===== src/rtl/fetch_pkg.sv =====
`default_nettype none
// ============================================================================
//  Module   : fetch_pkg
//  Brief    : Shared types and constants for the dual-issue fetch front end.
//  Revision : 1.0 - initial release
// ============================================================================
package fetch_pkg;

    localparam int unsigned FETCH_BYTES     = 8;
    localparam logic [31:0] PAIR_ALIGN_MASK = ~32'h7;

    typedef enum logic [2:0] {
        IDLE = 3'd0,
        REQ  = 3'd1,
        WAIT = 3'd2,
        HOLD = 3'd3,
        DROP = 3'd4
    } state_e;

    typedef enum logic [1:0] {
        PC_HOLD     = 2'd0,
        PC_ADVANCE  = 2'd1,
        PC_REDIRECT = 2'd2
    } pc_sel_e;

endpackage
`default_nettype wire


===== src/rtl/fetch_pc_gen.sv =====
`default_nettype none
// ============================================================================
//  Module   : fetch_pc_gen
//  Brief    : Fetch PC register with hold / pair-advance / redirect select.
//  Revision : 1.0 - initial release
// ============================================================================
module fetch_pc_gen
    import fetch_pkg::*;
#(
    parameter int unsigned          ADDR_W   = 32,
    parameter logic [ADDR_W-1:0]    RESET_PC = '0
) (
    input  logic              clk,
    input  logic              rst_n,
    input  pc_sel_e           pc_sel,
    input  logic [ADDR_W-1:0] redirect_addr,
    output logic [ADDR_W-1:0] pc
);

    localparam logic [ADDR_W-1:0] c_align_mask = ~ADDR_W'(~PAIR_ALIGN_MASK);
    localparam logic [ADDR_W-1:0] c_word_mask  = ~ADDR_W'(3);

    logic [ADDR_W-1:0] r_pc;
    logic [ADDR_W-1:0] w_pc_next;

    // Advancing always lands on the next pair boundary, so a mid-pair entry re-aligns.
    always_comb begin
        w_pc_next = r_pc;
        unique case (pc_sel)
            PC_ADVANCE:  w_pc_next = (r_pc & c_align_mask) + ADDR_W'(FETCH_BYTES);
            PC_REDIRECT: w_pc_next = redirect_addr & c_word_mask;
            default:     w_pc_next = r_pc;
        endcase
    end

    always_ff @(posedge clk) begin
        if (!rst_n) begin
            r_pc <= RESET_PC;
        end else begin
            r_pc <= w_pc_next;
        end
    end

    assign pc = r_pc;

endmodule
`default_nettype wire


===== src/rtl/fetch_unit.sv =====
`default_nettype none
// ============================================================================
//  Module   : fetch_unit
//  Brief    : Dual-issue fetch front end: I-cache pair requests, FIFO push,
//             redirect handling with wrong-path response discard.
//  Revision : 1.0 - initial release
// ============================================================================
module fetch_unit
    import fetch_pkg::*;
#(
    parameter int unsigned          ADDR_W   = 32,
    parameter logic [ADDR_W-1:0]    RESET_PC = '0
) (
    input  logic              clk,
    input  logic              rst_n,
    input  logic              stop_fetch,
    input  logic              jump,
    input  logic              jump_accept,
    input  logic [ADDR_W-1:0] jump_addr,
    output logic              icache_req,
    output logic [ADDR_W-1:0] icache_addr,
    input  logic              icache_ready,
    input  logic              icache_rvalid,
    input  logic [63:0]       icache_rdata,
    output logic              fifo_push,
    output logic [31:0]       fifo_instr1,
    output logic [31:0]       fifo_instr2,
    output logic              fifo_valid1,
    output logic              fifo_valid2,
    output logic [ADDR_W-1:0] fifo_pc
);

    localparam logic [ADDR_W-1:0] c_align_mask = ~ADDR_W'(~PAIR_ALIGN_MASK);

    state_e            r_state;
    state_e            w_next_state;
    pc_sel_e           w_pc_sel;
    logic              w_latch;
    logic              w_redirect;
    logic              w_hs;
    logic              w_req;
    logic              w_push;
    logic [63:0]       w_push_data;
    logic [63:0]       r_hold_data;
    logic [ADDR_W-1:0] w_pc;
    logic [ADDR_W-1:0] w_pair_pc;

    fetch_pc_gen #(
        .ADDR_W   (ADDR_W),
        .RESET_PC (RESET_PC)
    ) u_pc_gen (
        .clk           (clk),
        .rst_n         (rst_n),
        .pc_sel        (w_pc_sel),
        .redirect_addr (jump_addr),
        .pc            (w_pc)
    );

    assign w_redirect = jump & jump_accept;
    assign w_hs       = w_req & icache_ready;
    assign w_pair_pc  = w_pc & c_align_mask;

    always_ff @(posedge clk) begin
        if (!rst_n) begin
            r_state <= IDLE;
        end else begin
            r_state <= w_next_state;
        end
    end

    always_comb begin
        w_next_state = r_state;
        w_pc_sel     = PC_HOLD;
        w_latch      = 1'b0;
        unique case (r_state)
            IDLE: begin
                w_next_state = REQ;
                if (w_redirect) w_pc_sel = PC_REDIRECT;
            end
            REQ: begin
                if (w_redirect) begin
                    w_pc_sel = PC_REDIRECT;
                    if (w_hs) w_next_state = DROP;
                end else if (w_hs) begin
                    w_next_state = WAIT;
                end
            end
            WAIT: begin
                // A response arriving with the redirect is simply dropped here.
                if (w_redirect) begin
                    w_pc_sel     = PC_REDIRECT;
                    w_next_state = icache_rvalid ? REQ : DROP;
                end else if (icache_rvalid) begin
                    if (stop_fetch) begin
                        w_latch      = 1'b1;
                        w_next_state = HOLD;
                    end else begin
                        w_pc_sel     = PC_ADVANCE;
                        w_next_state = REQ;
                    end
                end
            end
            HOLD: begin
                if (w_redirect) begin
                    w_pc_sel     = PC_REDIRECT;
                    w_next_state = REQ;
                end else if (!stop_fetch) begin
                    w_pc_sel     = PC_ADVANCE;
                    w_next_state = REQ;
                end
            end
            DROP: begin
                if (w_redirect) w_pc_sel = PC_REDIRECT;
                if (icache_rvalid) w_next_state = REQ;
            end
            default: w_next_state = IDLE;
        endcase
    end

    always_comb begin
        w_req       = 1'b0;
        w_push      = 1'b0;
        w_push_data = r_hold_data;
        unique case (r_state)
            REQ:  w_req = !stop_fetch;
            WAIT: begin
                w_push      = icache_rvalid & !stop_fetch & !w_redirect;
                w_push_data = icache_rdata;
            end
            HOLD: w_push = !stop_fetch & !w_redirect;
            default: ;
        endcase
    end

    always_ff @(posedge clk) begin
        if (!rst_n) begin
            r_hold_data <= '0;
        end else if (w_latch) begin
            r_hold_data <= icache_rdata;
        end
    end

    assign icache_req  = w_req;
    assign icache_addr = w_pair_pc;
    assign fifo_push   = w_push;
    assign fifo_instr1 = w_push ? w_push_data[31:0]  : 32'h0;
    assign fifo_instr2 = w_push ? w_push_data[63:32] : 32'h0;
    assign fifo_valid1 = w_push & ~w_pc[2];
    assign fifo_valid2 = w_push;
    assign fifo_pc     = w_push ? w_pair_pc : '0;

endmodule
`default_nettype wire


===== config.mk =====
export PLATFORM = ihp-sg13g2
export DESIGN_NAME = fetch_unit
export DESIGN_NICKNAME = d
export VERILOG_FILES = /design/src/rtl/fetch_pkg.sv /design/src/rtl/fetch_pc_gen.sv /design/src/rtl/fetch_unit.sv
export SDC_FILE = /design/constraint.sdc
export NUM_CORES = 1
export LEC_CHECK = 0
export BUFFER_PORTS_ARGS = -buffer_cell sg13g2_buf_4
export CAP_MARGIN = 10
export CORE_UTILIZATION = 52
export CTS_CLUSTER_SIZE = 8
export DETAILED_ROUTE_END_ITERATION = 8
export GPL_ROUTABILITY_DRIVEN = 0
export GPL_TIMING_DRIVEN = 1
export PLACE_DENSITY = 0.79
export SLEW_MARGIN = 0
export SYNTH_ARGS = -nofsm -noshare
export SYNTH_HDL_FRONTEND = slang
export SYNTH_SLANG_ARGS = --single-unit

===== constraint.sdc =====
create_clock -name clk -period 1.75 [get_ports clk]
set_input_delay 0.4375 -clock clk [delete_from_list [all_inputs] [get_ports clk]]
set_output_delay 0.4375 -clock clk [all_outputs]
set_load 0.005 [all_outputs]

==> flow_metrics.py, run 1 <==
metrics = {
    "critical_path": {
        "crit_buf_inv": 4,
        "cp_max_fo": 8,
        "path_delay_family": "buffers and inverters",
        "start_kind": "flop",
        "rr_startpoint": "u_pc_gen.pc[23]",
        "crit_cells": 7,
        "crit_top_cell": "buf_8",
        "reg2reg_to": "u_pc_gen.pc[30]",
        "reg2regPathDepth": 5,
        "rrSetupSlack_ns": 0.23,
        "endpoint": "fifo_instr2[22]",
        "required_ns": 1.31,
        "critical_path_class": "reg2out",
        "arrival_ns": 1.29,
        "worst_path_largest_cell_delay_ns": 0.23,
        "cp-end-kind": "primary output",
        "slowest_stage": "or4_1",
        "crit_start": "r_state[2]",
        "path_cells": "nand2b_2, or4_1, buf_8, buf_8, buf_16, a21oi_2, buf_8",
    },
    "detailed_routing": {
        "drt_iter0_drc": 427,
        "metal2_length_um": 15980,
        "first_pass_iters": 5,
        "drc": 0,
        "via_per_inst": 5.396,
        "postRouteWirelength_um": 28190,
        "vias": 6513,
        "drtAntennaViolNets": 0,
        "highest_layer": "Metal5",
        "wl_metal3_um": 11690,
        "post_drt_wl_per_cell_um": 23.36,
        "wl_metal4_um": 488,
    },
    "synth": {
        "synth_cell_types": 34,
        "syn_area_per_cell_um2": 13.36,
        "seq_area_frac_synth_pct": 43.05,
        "synth_flop_cell": "dfrbpq_1",
        "synth_seq_cells": 97,
        "synth_cells": 826,
        "netlist_area_mm2": 0.01104,
        "yosys_warnings": 1,
    },
    "pwr": {
        "leakage_nw": 386.9,
        "powerDensity_mw_per_mm2": 331.2,
        "ir_drop_mv": 6.120,
    },
    "grt": {
        "antenna_found_initial": 0,
        "grt_max_degree": 17,
        "grt-ovfl-total": 0,
        "grt_pass1_vias": 6625,
        "grt_usage_pct": 11.41,
        "grt_pass1_wl_um": 44020,
    },
    "timing": {
        "timing.slew.headroom_pct": 84.56,
        "hold_violations": 0,
        "period_minus_slack_ns": 1.731,
        "tightest_slew_ns": 0.3871,
        "fin_crit_sh_pct": 98.91,
        "skew_ns": 0.004961,
        "whs_ns": 0.3049,
        "drv_fanout": 1,
        "finalSetupViolations": 0,
        "fin_ws_ns": 0.01904,
        "maxSlewViolCount": 0,
        "max_freq_mhz": 577.7,
        "rsz0062_at_grt": "yes",
        "fin_tns_setup_ns": 0,
    },
    "finish": {
        "seqCellArea_mm2": 0.004757,
        "syn_to_final_growth_pct": 51.97,
        "final_cell_area_mm2": 0.01678,
        "nets": 1297,
        "drive_gt1_share_pct": 28.33,
        "multi_input_area_mm2": 0.005558,
        "fill_cells": 926,
        "final_cells": 1207,
        "n_antenna_cell": 0,
    },
    "place": {
        "placedCellCount": 1164,
        "dpl.hpwl_um": 22780,
        "port_buffers": 226,
        "pre_cts_ws_ns": -0.01624,
        "dpl_cell_area_mm2": 0.01536,
    },
    "floorplan": {
        "row_count": 38,
        "boundaryPins": 235,
        "start_util_pct": 52.84,
        "die_h_um": 180.7,
        "taps": 0,
        "core_area_mm2": 0.02089,
        "dieArea_mm2": 0.03265,
        "die_w_um": 180.7,
    },
    "job": {
        "max_cap_viol_count": 0,
    },
    "cts": {
        "clk_pin_slew_worst_paths_ns": 0.03,
        "insertion_delay_ns": 0.30,
        "hold_buffers": 0,
        "cts.sinks": 97,
        "clockRootBuffer": "buf_8",
        "cts_tree": "built",
        "max-clock-path-buffers": 2,
        "cts.htree.levels": 4,
        "cts_buffers": 17,
    },
    "status": {
        "violations": "fanout limit",
        "outcome": "finished with violations",
    },
    "worst_hold_path": {
        "hp-class": "reg2reg",
    },
}
worst min path at each step:
stage	slack, ns	cells after the start	from	endpoint
floorplan	0.28	2	u_pc_gen.pc[5]	u_pc_gen.pc[5]
global placement	0.29	2	r_hold_data[40]	r_hold_data[40]
detailed placement	0.30	2	r_hold_data[49]	r_hold_data[49]
CTS	0.29	3	icache_rdata[7]	r_hold_data[7]
global route	0.28	3	icache_rdata[26]	r_hold_data[26]
finish	0.30	2	r_hold_data[63]	r_hold_data[63]
sequential cells by signal, indices dropped and copies added, names as in the netlist:
register and flops:
u_pc_gen.pc 30, r_hold_data 64, r_state 3
timing repair:
item,in CTS,in global routing
setup buffers,9,3
pin swaps,1,1
gates resized for setup,32,49
endpoints found under the setup margin,88,91
routing by layer:
layer	vias up	GRT usage (%)
Metal1	3448	-
Metal2	2933	29.91
Metal3	124	17.18
Metal4	8	0.04102
Metal5	-	0
through the flow:
step	total power, W	util, %
after detailed placement	0.003474	73.54
final	0.005557	80.30
after global routing	0.005703	80.30
after CTS	0.005565	78.61
after global placement	0.003469	73.54
after floorplan	0.003248	-
cell usage in the layout (no fill, tap or decap), types with 3 or more instances in the layout:
cell type	count
a21o_1	4
a21oi_1	124
a21oi_2	25
a221oi_1	5
a22oi_1	16
and2_1	35
and3_1	8
and4_1	3
buf_1	68
buf_16	18
buf_2	21
buf_4	233
buf_8	29
dfrbpq_1	94
dfrbpq_2	3
inv_1	25
mux2_1	4
nand2_1	211
nand2b_1	66
nand3_1	20
nand4_1	10
nor2_1	19
nor2_2	6
nor2b_1	3
nor3_1	12
nor4_1	7
o21ai_1	17
or4_1	3
tiehi	97
tielo	6
xor2_1	3
power by group:
group | total (W) | internal [W] | switching, W
clock network | 0.00208 | 0.00139 | 0.000688
logic | 0.000395 | 0.000214 | 0.000181
registers | 0.00308 | 0.00305 | 0.0000289
total | 0.00556 | 0.00466 | 0.000898
worst min-delay path, stage by stage, from the launching register on:
cell,delay [ns]
dfrbpq_1,0.18
nand2b_1,0.04
a21oi_1,0.05
synthesized netlist by cell type, types with 7 or more instances:
library cell    n  share of area (%)
buf_1          78                5.1
buf_2          24                2.0
inv_1          10               0.49
nand2b_1       68                5.6
dfrbpq_1       97                 43
nand2_1       212                 14
a22oi_1        16                1.6
and3_1          8               0.92
a21oi_1       149                 12
nand3_1        20                1.6
nor2_1         24                1.6
o21ai_1        17                1.4
and2_1         35                2.9
nor3_1         12               0.99
nor4_1          7               0.69
nand4_1        10               0.99
cell families after synthesis:
logic type             Yosys count  synth area share [%]
AO/OA/AOI/OAI                  191                 16.33
XOR/XNOR                         5                0.6575
buffers and inverters          115                 8.005
flip-flops                      97                 43.05
multiplexers                     4                0.6575
other                            2                0.1315
AND/OR/NAND/NOR                412                 31.17
final cells by class:
type	count	area share [%]
Clock buffer	17	4.467
Clock inverter	15	0.4867
Inverter	11	0.3894
Multi-Input combinational cell	612	33.13
Sequential cell	97	28.36
Tie cell	103	4.456
Timing Repair Buffer	352	28.72
No activity file was read; power rests on OpenSTA's default activity.
==> inputs of run 2 (changes only) <==
- CORE_UTILIZATION: 52 -> 56
- PLACE_DENSITY: 0.79 -> 0.85
- clock period: 1.75 -> 2.05 ns (I/O delays scaled with it)
==> run 2 against run 1 <==
Against the previous run:
- the flow still finishes with violations (fanout limit)
- die area fell by 5.8%
- power is 15% lower
- clock skew grew 0.0045 ns
- largest cell class unchanged
- sequential power down 15%
- wire length is 0.90% higher
- sequential share of layout area up 1.6 points
- register-to-register slack improved by 0.19 ns
- clock-buffer cell count unchanged
==> flow_metrics.py, run 2 (synthesis results as in run 1) <==
metrics = {
    "critical_path": {
        "arrival_ns": 1.48,
        "rrSetupSlack_ns": 0.42,
        "worst_path_largest_cell_delay_ns": 0.24,
        "cp-end-kind": "primary output",
        "path_cells": "buf_4, and2_1, or4_1, inv_2, buf_2, nand2_1, inv_1, buf_4",
        "critical_path_class": "in2out",
        "slowest_stage": "or4_1",
        "crit_top_cell": "buf_4",
        "required_ns": 1.54,
        "crit_buf_inv": 5,
        "path_delay_family": "buffers and inverters",
        "start_kind": "primary input",
        "cp_max_fo": 8,
    },
    "cts": {
        "cts_resized": 0,
        "clockRootBuffer": "buf_8",
        "postCtsSetupBuffers": 0,
        "cts.sinks": 97,
        "max-clock-path-buffers": 2,
        "clk_pin_slew_worst_paths_ns": 0.03,
        "insertion_delay_ns": 0.30,
        "hold_buffers": 0,
        "cts_buffers": 17,
        "cts.htree.levels": 4,
        "cts_tree": "built",
    },
    "floorplan": {
        "row_count": 36,
        "taps": 0,
        "dieArea_mm2": 0.03077,
        "die_h_um": 175.4,
        "boundaryPins": 235,
        "core_area_mm2": 0.01901,
        "start_util_pct": 58.08,
        "die_w_um": 175.4,
    },
    "job": {
        "max_cap_viol_count": 0,
    },
    "finish": {
        "fill_cells": 791,
        "top_register": "r_hold_data",
        "n_antenna_cell": 0,
        "final_cell_mix": "buf_4, nand2_1, a21oi_1",
        "final_cells": 1181,
        "syn_to_final_growth_pct": 43.89,
        "final_cell_area_mm2": 0.01588,
        "final_common_cell": "buf_4",
        "fin_util_pct": 83.56,
        "nets": 1271,
        "largest_reg_flops": 64,
        "drive_gt1_share_pct": 23.20,
    },
    "place": {
        "placedCellCount": 1149,
        "dpl.hpwl_um": 22550,
        "port_buffers": 226,
        "dpl_cell_area_mm2": 0.01503,
    },
    "detailed_routing": {
        "drtAntennaViolNets": 0,
        "drt_iter0_drc": 485,
        "post_drt_wl_per_cell_um": 24.09,
        "via_per_inst": 5.544,
        "drc": 0,
        "postRouteWirelength_um": 28450,
        "wl_metal3_um": 12280,
        "metal2_length_um": 15150,
        "wl_metal4_um": 1019,
        "first_pass_iters": 5,
        "vias": 6548,
    },
    "timing": {
        "finalSetupViolations": 0,
        "skew_ns": 0.009491,
        "max_freq_mhz": 502.8,
        "fin_tns_setup_ns": 0,
        "maxSlewViolCount": 0,
        "timing.slew.headroom_pct": 85.69,
        "drv_fanout": 1,
        "rsz0062_at_grt": "yes",
        "whs_ns": 0.3042,
        "tightest_slew_ns": 0.3588,
        "fin_crit_sh_pct": 97.01,
        "hold_violations": 0,
        "period_minus_slack_ns": 1.989,
    },
    "status": {
        "violations": "fanout limit",
        "outcome": "finished with violations",
    },
    "pwr": {
        "powerDensity_mw_per_mm2": 298.0,
        "ir_drop_mv": 3.777,
        "leakage_nw": 313.2,
    },
    "grt": {
        "grt_pass1_vias": 6638,
        "grt_usage_pct": 12.36,
        "grt_max_degree": 17,
        "grt-ovfl-total": 0,
        "antenna_found_initial": 0,
        "grt_pass1_wl_um": 44040,
    },
    "worst_hold_path": {
        "hp-class": "reg2reg",
    },
}
run 2: cell count changes in the layout (fill, tap and decap cells not counted), moves of 5 or more:
cell,before,now
a21oi_1,124,149
a21oi_2,25,0
buf_1,68,78
buf_4,233,228
buf_8,29,3
run 2: layer usage:
layer   GRT usage [%]  vias to the layer above  share of wire (%)
Metal2          31.78                     2972                 53
Metal3          18.84                      183                 43
Metal5              0                        -                  0
Metal4         0.3087                        0                3.6
Metal1              -                     3393                  -
run 2: final cells by class:
type	count	area (um^2)	area share, %
multi-input cells	612	5403	34.02
flip-flops and latches	97	4754	29.93
tie cells	103	747.5	4.706
repair buffers	326	4086	25.73
inverters	11	61.69	0.3884
clock inverters	15	81.65	0.5140
clock buffers	17	749.3	4.718
run 2: path summary, 6_finish.rpt:
check,startpoint,cells after the start,endpoint
worst max register to register,r_state[0],9,u_pc_gen.pc[28]
worst max-delay path,jump_accept,8,fifo_pc[30]
worst min register to register,r_hold_data[49],2,r_hold_data[49]
worst min-delay path,r_hold_data[49],2,r_hold_data[49]
run 2: worst reg2reg max path: stages, from the launching register on:
cell and delay [ns]:
dfrbpq_1 0.26, nor2_1 0.10, or4_1 0.26, inv_2 0.13
buf_1 0.17, buf_1 0.16, nor2_2 0.12, buf_1 0.13
a22oi_1 0.11, a21oi_1 0.09
run 2: report_power, final:
part | total [W] | internal, W | switching (W)
sequential | 0.00263 | 0.00260 | 0.0000303
clock | 0.00179 | 0.00119 | 0.000597
combinational | 0.000312 | 0.000166 | 0.000146
run 2: stage by stage:
step                worst slack [ns]  power [W]
floorplan                     0.2699   0.002772
global placement             0.08829   0.002955
detailed placement           0.07953   0.002960
CTS                          0.01790   0.004742
global route               -0.007970   0.004865
finish                       0.06126   0.004734
==> inputs of run 3 (changes only) <==
- ABC_AREA: unset -> 1
- CORE_UTILIZATION: 56 -> 55
==> run 3 against run 2 <==
Against the previous run:
- clock skew down 0.0049 ns
- global-route usage decreased by 0.77 points
- clock power fell by 39%
- sequential cell count unchanged
- area after synthesis shrank 6.7%
- critical path depth increased by 1
- via count shrank 5.1%
- cell count fell by 2.5%
- critical path type is now reg2out
- synthesized cell count shrank 5.9%
- the flow still finishes with violations (fanout limit)
- cell area fell by 3.8%
==> flow_metrics.py, run 3 <==
metrics = {
    "cts": {
        "cts_tree": "built",
        "cts_buffers": 17,
        "hold_buffers": 0,
        "max-clock-path-buffers": 2,
        "cts.htree.levels": 4,
        "clockRootBuffer": "buf_4",
        "cts.sinks": 97,
        "clk_pin_slew_worst_paths_ns": 0.04,
        "insertion_delay_ns": 0.34,
    },
    "finish": {
        "fin_util_pct": 84.69,
        "largest_reg_flops": 64,
        "final_common_cell": "buf_4",
        "final_cell_area_mm2": 0.01527,
        "final_cells": 1152,
        "syn_to_final_growth_pct": 48.31,
        "drive_gt1_share_pct": 26.13,
        "final_cell_mix": "buf_4, a21oi_1, o21ai_1",
        "nets": 1242,
        "n_antenna_cell": 0,
        "top_register": "r_hold_data",
    },
    "timing": {
        "drv_fanout": 1,
        "timing.slew.headroom_pct": 89.67,
        "skew_ns": 0.004560,
        "tightest_slew_ns": 0.2589,
        "hold_violations": 0,
        "max_freq_mhz": 507.2,
        "fin_crit_sh_pct": 96.18,
        "fin_ws_ns": 0.07835,
        "finalSetupViolations": 0,
        "whs_ns": 0.3340,
        "maxSlewViolCount": 0,
        "period_minus_slack_ns": 1.972,
    },
    "synth": {
        "netlist_top_cells_area": "dfrbpq_1, a21oi_1, o21ai_1",
        "synth_flop_cell": "dfrbpq_1",
        "netlist_area_mm2": 0.01030,
        "synth_area_leader_cell": "dfrbpq_1",
        "yosys_warnings": 1,
        "yosysTopAreaCellShare_pct": 46.15,
        "synth_seq_cells": 97,
        "synth_cells": 777,
        "seq_area_frac_synth_pct": 46.15,
        "synthTopCellsByCount": "a21oi_1, o21ai_1, inv_1",
        "syn_area_per_cell_um2": 13.25,
        "yosysMostFrequentCell": "a21oi_1",
        "synth_cell_types": 26,
    },
    "grt": {
        "grt-ovfl-total": 0,
        "grt_usage_pct": 11.59,
        "grt_pass1_wl_um": 39410,
        "grt_pass1_vias": 6089,
        "grt_max_degree": 17,
        "antenna_found_initial": 0,
    },
    "worst_hold_path": {
        "hold_start": "r_hold_data[27]",
        "hp-class": "reg2reg",
    },
    "pwr": {
        "netSwitchingFraction_pct": 24.23,
        "power.switching_w": 0.001266,
        "leakage_nw": 296.7,
        "pwr-share-clk_pct": 21.1,
        "p_int_w": 0.003959,
        "ir_drop_mv": 4.190,
        "powerDensity_mw_per_mm2": 342.1,
        "pwr-share-comb_pct": 23.3,
        "pwr-share-seq_pct": 55.6,
    },
    "detailed_routing": {
        "wl_metal3_um": 11070,
        "first_pass_iters": 4,
        "post_drt_wl_per_cell_um": 22.85,
        "metal2_length_um": 14350,
        "drtAntennaViolNets": 0,
        "drt_iter0_drc": 360,
        "vias": 6212,
        "drc": 0,
        "postRouteWirelength_um": 26330,
        "via_per_inst": 5.392,
        "wl_metal4_um": 903,
    },
    "critical_path": {
        "required_ns": 1.54,
        "crit_buf_inv": 4,
        "cp_max_fo": 8,
        "crit_start": "r_state[2]",
        "reg2reg_to": "u_pc_gen.pc[31]",
        "rr_startpoint": "u_pc_gen.pc[3]",
        "crit_top_cell": "buf_8",
        "rrSetupSlack_ns": 0.22,
        "path_cells": "nor2_2, o21ai_1, nor3_2, buf_8, buf_8, buf_8, o21ai_1, a21oi_2, buf_4",
        "cp-end-kind": "primary output",
        "start_kind": "flop",
        "endpoint": "fifo_instr2[19]",
        "slowest_stage": "dfrbpq_2",
        "worst_path_largest_cell_delay_ns": 0.22,
        "path_delay_family": "buffers and inverters",
        "reg2regPathDepth": 11,
        "critical_path_class": "reg2out",
        "crit_cells": 9,
        "arrival_ns": 1.46,
    },
    "place": {
        "pre_cts_ws_ns": 0.01713,
        "placedCellCount": 1117,
        "dpl.hpwl_um": 21360,
        "dpl_cell_area_mm2": 0.01450,
        "port_buffers": 226,
    },
    "floorplan": {
        "start_util_pct": 57.10,
        "boundaryPins": 235,
        "row_count": 35,
        "die_w_um": 171.8,
        "taps": 0,
        "die_h_um": 171.8,
        "dieArea_mm2": 0.02953,
        "core_area_mm2": 0.01804,
    },
    "job": {
        "max_cap_viol_count": 0,
    },
    "status": {
        "violations": "fanout limit",
        "outcome": "finished with violations",
    },
}
==> run 3: changes by cell type in the layout (fill, tap and decap cells not counted), sizes merged, moves of 7 or more <==
cell | before | now
nand2b | 68 | 4
a21oi | 149 | 160
nand2 | 212 | 38
and2 | 35 | 0
o21ai | 17 | 147
buf | 343 | 353
inv | 26 | 131
nor4 | 9 | 1
nor2 | 25 | 50
and3 | 8 | 1
==> run 3: layout make-up <==
| cell class | instances | area, um^2 |
|---|---|---|
| Clock buffer | 17 | 391.9 |
| Inverter | 116 | 644.1 |
| Sequential cell | 97 | 4756 |
| Tie cell | 103 | 747.5 |
| Timing Repair Buffer | 336 | 4362 |
| Multi-Input combinational cell | 468 | 4291 |
| Fill cell | 727 | 2762 |
| Clock inverter | 15 | 81.65 |
==> run 3: worst min-delay path by stage <==
stage / to / slack, ns / cells after the start
final: r_hold_data[27] / 0.33 / 2
after global routing: r_hold_data[18] / 0.32 / 3
after CTS: r_hold_data[36] / 0.33 / 2
after detailed placement: r_hold_data[36] / 0.32 / 2
after global placement: u_pc_gen.pc[21] / 0.31 / 2
after floorplan: u_pc_gen.pc[2] / 0.29 / 2
==> run 3: cell families after synthesis <==
| kind of cell | after synthesis | synth area share, % |
|---|---|---|
| XOR/XNOR | 2 | 0.2819 |
| flip-flops | 97 | 46.15 |
| buffers and inverters | 210 | 12.83 |
| AND/OR/NAND/NOR | 132 | 10.48 |
| AO/OA/AOI/OAI | 334 | 30.12 |
| other | 2 | 0.1410 |
==> run 3: timing repair <==
item                       in CTS  in global routing
gates resized for setup        14                 42
setup endpoints to repair      80                 79
pin swaps                       1                  1
setup buffers                   2                  1
==> run 3: worst register-to-register path, stage delays in order, from the launching register on <==
cell and delay (ns):
dfrbpq_1 0.26, nand3_1 0.15, nor3_2 0.12, nand4_1 0.17, nor3_2 0.18, nand4_1 0.27, nor3_2 0.18, nand3_1 0.13
nand2_1 0.06, nand3_1 0.07, nand2_1 0.06, a21oi_2 0.05
==> run 3: routing by layer <==
| layer | global-route usage, % | share of wire [%] | vias to the layer above |
|---|---|---|---|
| Metal1 | - | - | 3280 |
| Metal2 | 29.99 | 54 | 2770 |
| Metal3 | 17.52 | 42 | 160 |
| Metal4 | 0.2001 | 3.4 | 2 |
| Metal5 | 0 | 0.042 | - |
==> run 3: power groups by stage <==
stage,Clock [W],Sequential [W],Combinational (W)
global placement,0,0.00292,0.00106
detailed placement,0,0.00293,0.00108
finish,0.00110,0.00291,0.00122
CTS,0.00112,0.00290,0.00112
floorplan,0,0.00290,0.000599
global route,0.00119,0.00292,0.00134
==> run 3: metrics by stage <==
step,TNS [ns],power (W)
after CTS,0,0.005141
after detailed placement,0,0.004013
after global placement,0,0.003986
final,0,0.005225
after global routing,-0.1225,0.005444
after floorplan,0,0.003497
